## src/rtl/restoring_divider_if.sv

```systemverilog
// restoring_divider_if
//   Host <-> divider handshake and operand/result bundle.
//   master : host side   (drives START, DIVIDEND, DIVISOR; reads results)
//   slave  : divider side (reads request/operands; drives results and status)
//   Signals: START, DIVIDEND[size], DIVISOR[size], QUOTIENT[size], REMAINDER[size],
//            DONE, BUSY, DIV_BY_ZERO
interface restoring_divider_if #(
    parameter int unsigned size = 8
);
    logic            START;
    logic [size-1:0] DIVIDEND;
    logic [size-1:0] DIVISOR;
    logic [size-1:0] QUOTIENT;
    logic [size-1:0] REMAINDER;
    logic            DONE;
    logic            BUSY;
    logic            DIV_BY_ZERO;

    modport master (
        output START, DIVIDEND, DIVISOR,
        input  QUOTIENT, REMAINDER, DONE, BUSY, DIV_BY_ZERO
    );

    modport slave (
        input  START, DIVIDEND, DIVISOR,
        output QUOTIENT, REMAINDER, DONE, BUSY, DIV_BY_ZERO
    );
endinterface

```

## src/rtl/restoring_divider.sv

```systemverilog
// restoring_divider
//   Unsigned sequential restoring divider, size-bit / size-bit. One quotient bit
//   is resolved per SHIFT+SUB pair (2 cycles per bit). Division by zero finishes
//   immediately with QUOTIENT all-ones, REMAINDER = DIVIDEND and DIV_BY_ZERO set.
//   Ports:
//     CLOCK  in  system clock (rising edge)
//     RESET  in  synchronous, active-high; aborts any operation, clears all state
//     bus    restoring_divider_if.slave: START/DIVIDEND/DIVISOR in,
//            QUOTIENT/REMAINDER/DONE/BUSY/DIV_BY_ZERO out
module restoring_divider #(
    parameter int unsigned size = 8
) (
    input  logic               CLOCK,
    input  logic               RESET,
    restoring_divider_if.slave bus
);
    localparam int unsigned CW = $clog2(size + 1);

    typedef enum logic [1:0] {IDLE, SHIFT, SUB, FINISH} state_t;

    state_t          state, state_next;

    logic [size:0]   a;          // partial remainder; top bit carries the trial-subtract borrow
    logic [size-1:0] q;
    logic [size-1:0] m;
    logic [CW-1:0]   count;

    logic [size-1:0] quotient_r;
    logic [size-1:0] remainder_r;
    logic            dbz_r;

    logic [size:0]   diff;
    logic            borrow;
    logic [size:0]   a_sub;
    logic [size-1:0] q_sub;

    // Trial subtract; a borrow means the divisor did not fit, so A is kept (restore).
    always_comb begin
        diff   = a - {1'b0, m};
        borrow = diff[size];
        a_sub  = borrow ? a : diff;
        q_sub  = {q[size-1:1], ~borrow};
    end

    // State register
    always_ff @(posedge CLOCK) begin
        if (RESET) state <= IDLE;
        else       state <= state_next;
    end

    // Next-state logic
    always_comb begin
        state_next = state;
        case (state)
            IDLE:    if (bus.START) state_next = (bus.DIVISOR == '0) ? FINISH : SHIFT;
            SHIFT:   state_next = SUB;
            SUB:     state_next = (count == '0) ? FINISH : SHIFT;
            FINISH:  state_next = IDLE;
            default: state_next = IDLE;
        endcase
    end

    // Status outputs
    always_comb begin
        bus.BUSY = (state != IDLE);
        bus.DONE = (state == FINISH);
    end

    // Datapath. Results are loaded on the edge that enters FINISH (using the
    // final SUB outcome directly) so they are already valid during the DONE cycle.
    always_ff @(posedge CLOCK) begin
        if (RESET) begin
            a           <= '0;
            q           <= '0;
            m           <= '0;
            count       <= '0;
            quotient_r  <= '0;
            remainder_r <= '0;
            dbz_r       <= 1'b0;
        end else begin
            case (state)
                IDLE: begin
                    if (bus.START) begin
                        a     <= '0;
                        q     <= bus.DIVIDEND;
                        m     <= bus.DIVISOR;
                        count <= CW'(size);
                        dbz_r <= 1'b0;
                        if (bus.DIVISOR == '0) begin
                            quotient_r  <= '1;
                            remainder_r <= bus.DIVIDEND;
                            dbz_r       <= 1'b1;
                        end
                    end
                end
                SHIFT: begin
                    {a, q} <= {a[size-1:0], q, 1'b0};
                    count  <= count - CW'(1);
                end
                SUB: begin
                    a <= a_sub;
                    q <= q_sub;
                    if (count == '0) begin
                        quotient_r  <= q_sub;
                        remainder_r <= a_sub[size-1:0];
                    end
                end
                default: ;
            endcase
        end
    end

    assign bus.QUOTIENT    = quotient_r;
    assign bus.REMAINDER   = remainder_r;
    assign bus.DIV_BY_ZERO = dbz_r;
endmodule

```

## src/flat_wrapper.sv

```systemverilog
// flat-port wrapper written by rule: the top's interface ports become plain ports
module restoring_divider_flat 
#(
    parameter int unsigned size = 8
)
  (CLOCK, RESET, bus_START, bus_DIVIDEND, bus_DIVISOR, bus_QUOTIENT, bus_REMAINDER, bus_DONE, bus_BUSY, bus_DIV_BY_ZERO);
  restoring_divider_if #(.size(size)) bus_i ();
  input  logic CLOCK;
  input  logic RESET;
  input wire logic [$bits(bus_i.START)-1:0] bus_START;
  input wire logic [$bits(bus_i.DIVIDEND)-1:0] bus_DIVIDEND;
  input wire logic [$bits(bus_i.DIVISOR)-1:0] bus_DIVISOR;
  output wire logic [$bits(bus_i.QUOTIENT)-1:0] bus_QUOTIENT;
  output wire logic [$bits(bus_i.REMAINDER)-1:0] bus_REMAINDER;
  output wire logic [$bits(bus_i.DONE)-1:0] bus_DONE;
  output wire logic [$bits(bus_i.BUSY)-1:0] bus_BUSY;
  output wire logic [$bits(bus_i.DIV_BY_ZERO)-1:0] bus_DIV_BY_ZERO;
  assign bus_i.START = bus_START;
  assign bus_i.DIVIDEND = bus_DIVIDEND;
  assign bus_i.DIVISOR = bus_DIVISOR;
  assign bus_QUOTIENT = bus_i.QUOTIENT;
  assign bus_REMAINDER = bus_i.REMAINDER;
  assign bus_DONE = bus_i.DONE;
  assign bus_BUSY = bus_i.BUSY;
  assign bus_DIV_BY_ZERO = bus_i.DIV_BY_ZERO;
  restoring_divider #(.size(size)) u_core (.CLOCK(CLOCK), .RESET(RESET), .bus(bus_i));
endmodule
```

## config.mk

```make
export PLATFORM = ihp-sg13g2
export DESIGN_NAME = restoring_divider_flat
export DESIGN_NICKNAME = d
export VERILOG_FILES = /design/src/rtl/restoring_divider_if.sv /design/src/rtl/restoring_divider.sv /design/src/flat_wrapper.sv
export SDC_FILE = /design/constraint.sdc
export NUM_CORES = 1
export LEC_CHECK = 0
export BUFFER_PORTS_ARGS = -buffer_cell sg13g2_buf_4
export CAP_MARGIN = 20
export CORE_MARGIN = 30
export CORE_UTILIZATION = 50
export DETAILED_ROUTE_END_ITERATION = 12
export PLACE_DENSITY = 0.81
export SYNTH_ARGS = -nofsm -noshare
export SYNTH_HDL_FRONTEND = slang
export SYNTH_SLANG_ARGS = --single-unit
```

## constraint.sdc

```tcl
create_clock -name CLOCK -period 1.45 [get_ports CLOCK]
set_input_delay 0.29 -clock CLOCK [delete_from_list [all_inputs] [get_ports CLOCK]]
set_output_delay 0.29 -clock CLOCK [all_outputs]
set_load 0.01 [all_outputs]
```

## After elaboration in Yosys (flattened, before gate mapping)

Cells that the tools add are included.

| cells by class | value |
|---|---|
| reduce and logical (&&, ||, !) cells | 13 |
| add/sub/neg operators | 2 |
| mux-type cells | 20 |
| equality and inequality tests | 7 |
| bitwise logic cells | 2 |

Operators by type and width:

| operator | number |
|---|---|
| $mux W8 | 7 |
| $pmux W8 S2 | 2 |
| $pmux W9 S3 | 1 |
| $pmux W8 S3 | 1 |
| $mux W9 | 2 |
| $sub A9 B8 Y9 | 1 |
| $logic_not A8 Y1 | 1 |
| $pmux W2 S4 | 1 |
| $pmux W4 S2 | 1 |
| $mux W2 | 3 |
| $reduce_and A2 Y1 | 3 |
| $reduce_and A3 Y1 | 2 |
| $reduce_bool A2 Y1 | 3 |
| $eq A2 B2 Y1 const B | 2 |
| $logic_not A4 Y1 | 1 |
| $mux W4 | 1 |
| $ne A2 B1 Y1 const B | 2 |
| $ne A2 B2 Y1 const B | 2 |
| $reduce_and A4 Y1 | 1 |
| $sub A4 B1 Y4 const B | 1 |
| $reduce_bool A3 Y1 | 1 |
| $eq A2 B1 Y1 const B | 1 |
| $logic_not A2 Y1 | 1 |
| $not A1 Y1 | 2 |
| $mux W1 | 1 |

| word-level totals | value |
|---|---|
| register bits after elaboration | 48 |
| output and inout port bits | 19 |
| input bits | 19 |

## Longest topological paths before layout

Gate-level depths: netlist (run 1).

| logic depth | value |
|---|---|
| word-level depth | 4 |
| gate-level depth with buffers | 10 |
| gate-level depth less buffers | 9 |

## Worst setup path before layout (run 1)

No wires, ideal clock.

| path | value |
|---|---|
| kind | register -> register |
| from | register u_core.a[1] |
| to | register u_core.a[2] |
| period minus slack after synthesis | 1.549 ns |
| path buffers | 1 |
| stages on the path, launching flop included | 11 |
| arrival | 1.411 ns |
| slack | -0.099 ns |
| cells stage by stage | dfrbpq_1 nand2b_2 a221oi_1 o21ai_1 a21o_1 a22oi_1 or4_1 buf_8 and3_1 o21ai_1 a221oi_1 |

| on the way | value |
|---|---|
| cells in the longest elaborated chain, start to end | 3 |

Ends and longest elaborated chain:

| item | line | RTL |
|---|---|---|
| start: declaration | restoring_divider.sv:23 | `logic [size:0] a;` |
| start signal: assignment | restoring_divider.sv:97 | `{a, q} <= {a[size-1:0], q, 1'b0};` |
| start signal: assignment | restoring_divider.sv:101 | `a <= a_sub;` |
| $sub A9 B8 Y9 | restoring_divider.sv:39 | `diff = a - {1'b0, m};` |
| $mux W9 | restoring_divider.sv:41 | `a_sub = borrow ? a : diff;` |
| $pmux W9 S3 (*) | restoring_divider.sv:81 | `case (state)` |

Every way passes the cells marked *; elsewhere a longest branch is shown, timed or not. The select of a mux whose other input is x is not followed.
A chain may end at the register's enable or synchronous reset.

## Worst setup path after layout (run 1)

| path | value |
|---|---|
| from | register u_core.a[1] |
| to | register u_core.a[7] |

| on the way | value |
|---|---|
| cells in the longest elaborated chain, start to end | 3 |

Ends and longest elaborated chain:

| item | line |
|---|---|
| $sub A9 B8 Y9 | restoring_divider.sv:39 |
| $mux W9 | restoring_divider.sv:41 |
| $pmux W9 S3 | restoring_divider.sv:81 |

Every way passes these cells. The select of a mux whose other input is x is not followed.

==> results of run 1 <==
[cell usage after synthesis (2+ instances only)]
library cell  instances  area, µm²
xnor2_1               5       72.6
inv_1                21        114
dfrbpq_1             48       2350
a22oi_1              13        141
buf_8                 2       47.2
a221oi_1              5       72.6
buf_4                 6       87.1
xor2_1                2       29.0
and3_1                9        114
and2_1                5       45.4
nand3_1               8       72.6
nor4_2                2       43.5
a21oi_2               2       29.0
nor2_1               38        276
a21oi_1              39        354
nand2_1              37        269
nand2b_2              3       43.5
nand2b_1             16        145
nor4_1                4       43.5
or2_2                 2       21.8
o21ai_1              50        454
buf_1                14        102
nor2b_1               4       36.3
a21o_1                6       76.2
nor3_1               24        218
mux2_1                4       72.6
[registers in the layout, summed over array words and instances, names as in the netlist]
signal / cells
u_core.a: 9
u_core.q: 8
u_core.m: 8
u_core.count: 4
u_core.bus.REMAINDER: 8
u_core.bus.QUOTIENT: 8
u_core.state: 2
u_core.bus.DIV_BY_ZERO: 1
[metal layers]
metal | vias to the layer above | GRT usage (%) | share of wire, %
Metal1 | 1655 | - | -
Metal2 | 1388 | 16.9 | 54
Metal3 | 153 | 8.83 | 40
Metal4 | 0 | 0.186 | 6.1
Metal5 | - | 0 | 0
[power breakdown]
group,internal [mW],switching (mW),total [mW]
logic,0.305,0.335,0.640
clock network,0.228,0.296,0.525
registers,1.89,0.0412,1.93
total,2.42,0.672,3.10
[cell families after synthesis]
kind of cell | synth area share [%]
buffers and inverters | 6.66
DFF | 42.9
xor gates and xnor gates | 1.86
other | 0.133
and+or+nand+nor | 25.8
muxes | 2.02
AOI/OAI and AO/OA | 20.6
[worst max-delay path: stages (launching register included)]
cell and delay, ps:
dfrbpq_2 190, nand2b_2 110, a221oi_1 130, buf_2 130
o21ai_1 110, a21oi_2 130, buf_2 110, o21ai_1 90
a21oi_2 90, mux2_1 190, mux4_1 190, and2_1 80
[final timing paths]
kind              cells after the start                                   end                                 start  slack, ps
setup reg to reg                     11              u_core.a[7]$_SDFFE_PP0P_              u_core.a[1]$_SDFFE_PP0P_       -220
hold reg to reg                       2  u_core.bus.REMAINDER[6]$_SDFFE_PP0P_  u_core.bus.REMAINDER[6]$_SDFFE_PP0P_        310
setup / recovery                     11              u_core.a[7]$_SDFFE_PP0P_              u_core.a[1]$_SDFFE_PP0P_       -220
hold / removal                        4              u_core.m[6]$_SDFFE_PP0P_                        bus_DIVISOR[6]        280
[area by class of cell]
class                      instances  share of cell area, %
sequential                        48                   32.9
tie                               48                   4.88
inverter                          21                   1.60
timing repair buffer             138                   19.0
multi-input combinational        286                   39.7
clock buffer                       9                   1.83
[stage by stage]
step / worst slack, ps / area, µm² / power, mW
finish: -225 / 7150 / 3.10
global route: -347 / 7150 / 3.22
detailed placement: -262 / 6740 / 2.48
global placement: -155 / 6740 / 2.46
floorplan: -59.6 / 5830 / 2.29
CTS: -216 / 7000 / 3.04
[timing repair]
action,CTS,global route
hold buffers,0,0
pin swaps,14,18
setup buffers,10,9
gates resized for setup,13,15
setup endpoints to repair,19,23
==> flow_summary.json, run 1 <==
{
  "htree_levels": 3,
  "diodes": 0,
  "vias": 3196,
  "mostFrequentLayoutCells": "buf_1 (81), o21ai_1 (50), buf_4 (48), tiehi (48), dfrbpq_1 (47)",
  "routedWlPerCell_um": 22.6,
  "fin_crit_sh_pct": 115,
  "cts-buffers-inserted": 9,
  "synthCells": 379,
  "pin_count": 38,
  "rows": 27,
  "synth_area_mm2": 0.00548,
  "dp_cells": 524,
  "drc": 0,
  "multi_input_area_mm2": 0.00284,
  "fin_skew_ps": 9.06,
  "max_freq_mhz": 597,
  "status": "complete, but fails checks",
  "totalWireLength_um": 12500,
  "max-vdd-ir-drop_uv": 12600,
  "metal3_length_um": 5030,
  "clock_sinks": 48,
  "drive_above_1_share_pct": 16.9,
  "dp_hpwl_um": 9770,
  "die_w_um": 165,
  "die_h_um": 165,
  "worstPathArrival_ps": 1800,
  "final_common_cell": "buf_1",
  "wl_metal4_um": 757,
  "drt_iter0_drc": 193,
  "holdWs_ps": 277,
  "grt_pass1_vias": 3085,
  "coreArea_mm2": 0.0106,
  "start_util_pct": 51.5,
  "tap_cells": 0,
  "grt_usage_pct": 6.24,
  "setup_ws_ps": -225,
  "insertion_delay_ps": 240,
  "path_class": "reg -> reg",
  "root_buffer": "buf_4",
  "synthFlopType": "dfrbpq_1",
  "critical_path.max_fanout": 3,
  "synth-seq-area-share_pct": 42.9,
  "clkTransAtPathRegs_ps": 50,
  "port_buffers": 37,
  "required_ps": 1570,
  "min_period_ps": 1670,
  "avgSynthCellArea_um2": 14.5,
  "synthToLayoutAreaGrowth_pct": 30.4,
  "hold_class": "in -> reg",
  "grt_pass1_wl_um": 19200,
  "cts_tree": "done",
  "leakage_nw": 255,
  "drtAntennaViolNets": 0,
  "critPathCaptureType": "flip-flop",
  "violations": "setup timing",
  "yosys_register_bits": 48,
  "clockBufferDepth": 2,
  "fin_setup_tns_ps": -3060,
  "tightest_slew_ps": 366,
  "seqCellArea_mm2": 0.00235,
  "overflow": 0,
  "layout.cells.non_filler": 550,
  "grt_max_degree": 9,
  "synth_warnings": 1,
  "drv_cap": 0,
  "final_util_pct": 67.2,
  "nNetsFinal": 571,
  "setup_violations": 19,
  "fillers": 558,
  "finalHoldViolations": 0,
  "maxSlewViolCount": 0,
  "firstDrtPassIters": 4,
  "gp_congestion": 0.497,
  "wl_metal2_um": 6670,
  "ys_types": 36,
  "drv_fanout": 0,
  "power_density_mw_per_mm2": 433,
  "rsz0062_at_grt": "yes",
  "startpoint_type": "flip-flop",
  "dieArea_mm2": 0.0271,
  "grt_antenna_before_repair": 0,
  "max_slew_margin_pct": 85.4,
  "routed_via_density": 5.81
}
Power figures use the tool's default switching activity.
==> inputs of run 2 (changes only) <==
MAX_ROUTING_LAYER = Metal4   (was not set)
PLACE_DENSITY = 0.78   (was 0.81)
clock period = 1.85 ns   (was 1.45 ns; I/O delays follow)
==> run 2 against run 1 <==
Effect of this change:
- the run now ends clean
- cell area fell by 8.7%
- critical path depth fell by 1
- global-route usage rose by 1.7 points
- via count fell by 7.6%
- total power fell by 25%
- clock power fell by 22%
- setup slack improved by 340 ps
- non-clock buffer count fell by 64
==> flow_summary.json, run 2 (same netlist as run 1, synthesis figures left out) <==
{
  "status": "finished clean",
  "grt_pass1_wl_um": 17800,
  "p_clk_share_pct": 17.6,
  "fin_skew_ps": 7.22,
  "rr_startpoint": "u_core.a[0]$_SDFFE_PP0P_",
  "drc": 0,
  "drtAntennaViolNets": 0,
  "hold_class": "in -> reg",
  "synthToLayoutAreaGrowth_pct": 19.0,
  "critical_path.max_fanout": 5,
  "rows": 27,
  "path_class": "reg -> reg",
  "p_sw_share_pct": 20.9,
  "die_w_um": 165,
  "routedWlPerCell_um": 23.1,
  "worst-path-buf-inv": 1,
  "clkTransAtPathRegs_ps": 50,
  "tightest_slew_ps": 364,
  "grt_pass1_vias": 2865,
  "p_seq_share_pct": 65.7,
  "setup_violations": 0,
  "dieArea_mm2": 0.0271,
  "routed_via_density": 6.07,
  "drive_above_1_share_pct": 12.3,
  "vias": 2952,
  "grt_max_degree": 9,
  "regMostFlops": "u_core.a",
  "maxSlewViolCount": 0,
  "grt_antenna_before_repair": 0,
  "totalWireLength_um": 11200,
  "crit_slowest_cell": "or4_1",
  "pin_count": 38,
  "drv_fanout": 0,
  "critPathCaptureType": "flip-flop",
  "firstDrtPassIters": 4,
  "clock_sinks": 48,
  "cts_hold_buf": 0,
  "required_ps": 1960,
  "hold_start": "bus_DIVISOR[3]",
  "worstPathArrival_ps": 1840,
  "ff2ff_path_depth": 10,
  "clockBufferDepth": 2,
  "diodes": 0,
  "fin_setup_tns_ps": 0,
  "path_delay_family": "compound AO/OA/AOI/OAI gates",
  "mostFrequentLayoutCells": "o21ai_1 (50), tiehi (48), buf_4 (47), dfrbpq_1 (47), a21oi_1 (39)",
  "setup_ws_ps": 116,
  "r2r_end": "u_core.a[4]$_SDFFE_PP0P_",
  "net-switching-power_uw": 482,
  "grt_usage_pct": 7.98,
  "tap_cells": 0,
  "start_util_pct": 51.5,
  "gp_congestion": 0.607,
  "drv_cap": 0,
  "port_buffers": 37,
  "p_int_mw": 1.82,
  "final_common_cell": "o21ai_1",
  "whs_endpoint": "u_core.m[3]$_SDFFE_PP0P_",
  "slowest_delay_ps": 270,
  "crit_chain": "nand2b_2, a221oi_1, o21ai_1, a21oi_2, nor4_2, or4_1, buf_1, a21oi_1, o21ai_1, a21oi_1",
  "max_slew_margin_pct": 85.5,
  "max-vdd-ir-drop_uv": 3160,
  "overflow": 0,
  "htree_levels": 3,
  "leakage_nw": 281,
  "power_density_mw_per_mm2": 354,
  "place_ws_ps": 31.0,
  "drt_iter0_drc": 179,
  "insertion_delay_ps": 230,
  "startpoint_type": "flip-flop",
  "min_period_ps": 1730,
  "coreArea_mm2": 0.0106,
  "die_h_um": 165,
  "power_frac_comb_pct": 16.6,
  "largest_reg_flops": 9,
  "crit_cells": 10,
  "cts_tree": "done",
  "max_freq_mhz": 577,
  "hold_path_depth": 3,
  "nNetsFinal": 507,
  "root_buffer": "buf_4",
  "cts-buffers-inserted": 9,
  "dp_hpwl_um": 9050,
  "fin_crit_sh_pct": 93.7,
  "finalHoldViolations": 0,
  "ff2ff_setup_slack_ps": 120
}
==> run 2: changes by cell type in the layout (fill, tap and decap cells not counted), sizes merged <==
cell  delta
buf     -64
==> run 2: final cells by class <==
cell class | count | area, µm²
fillers | 601 | 4110
multi-input cells | 286 | 2760
flip-flops and latches | 48 | 2350
repair buffers | 74 | 813
tie cells | 48 | 348
clock buffers | 9 | 131
inverters | 21 | 114
==> run 2: how the worst max path moves through the flow <==
stage / startpoint / to
floorplan: u_core.a[1]$_SDFFE_PP0P_ / u_core.a[2]$_SDFFE_PP0P_
global placement: bus_DIVISOR[7] / u_core.bus.QUOTIENT[1]$_SDFFE_PP0P_
detailed placement: bus_DIVISOR[7] / u_core.bus.QUOTIENT[3]$_SDFFE_PP0P_
CTS: u_core.a[1]$_SDFFE_PP0P_ / u_core.a[0]$_SDFFE_PP0P_
global route: u_core.a[0]$_SDFFE_PP0P_ / u_core.a[2]$_SDFFE_PP0P_
finish: u_core.a[0]$_SDFFE_PP0P_ / u_core.a[4]$_SDFFE_PP0P_
==> run 2: worst reg2reg max path: cells and delay by family, from the launching register on <==
family / cells / stage delay, ps
buffers and inverters: 1 / 110
flip-flops: 1 / 190
AND/OR/NAND/NOR: 3 / 470
AO/OA/AOI/OAI: 6 / 830
==> run 2: layer usage <==
metal / vias to the layer above / wire [µm] / global-route usage, % / part of all wire (%)
Metal4: 0 / 684 / 0 / 6.1
Metal2: 1312 / 5760 / 15.4 / 51
Metal1: 1527 / - / - / -
Metal3: 113 / 4810 / 8.45 / 43
Metal5: - / 0 / - / 0
==> run 2: timing repair <==
action | 4_1_cts | 5_1_grt
endpoints found under the setup margin | 0 | 9
gates resized for setup | 0 | 2
setup buffers | 0 | 4
==> run 2: power groups by stage <==
stage,Clock (mW),Combinational (mW),Sequential [mW]
2_1_floorplan,0,0.271,1.53
3_3_place_gp,0,0.367,1.53
3_5_place_dp,0,0.375,1.54
6_report,0.407,0.384,1.52
4_1_cts,0.420,0.377,1.52
5_1_grt,0.456,0.426,1.52
==> run 2: per-stage QoR <==
step / instances / hold WS, ps / power (mW) / util (%) / area [µm²]
after global placement: 473 / 292 / 1.90 / 59.8 / 6350
final: 486 / 303 / 2.31 / 61.3 / 6520
after CTS: 482 / 294 / 2.31 / 61.0 / 6480
after detailed placement: 473 / 295 / 1.91 / 59.8 / 6350
after floorplan: 426 / 290 / 1.80 / - / 5820
after global routing: 486 / 283 / 2.40 / 61.3 / 6520
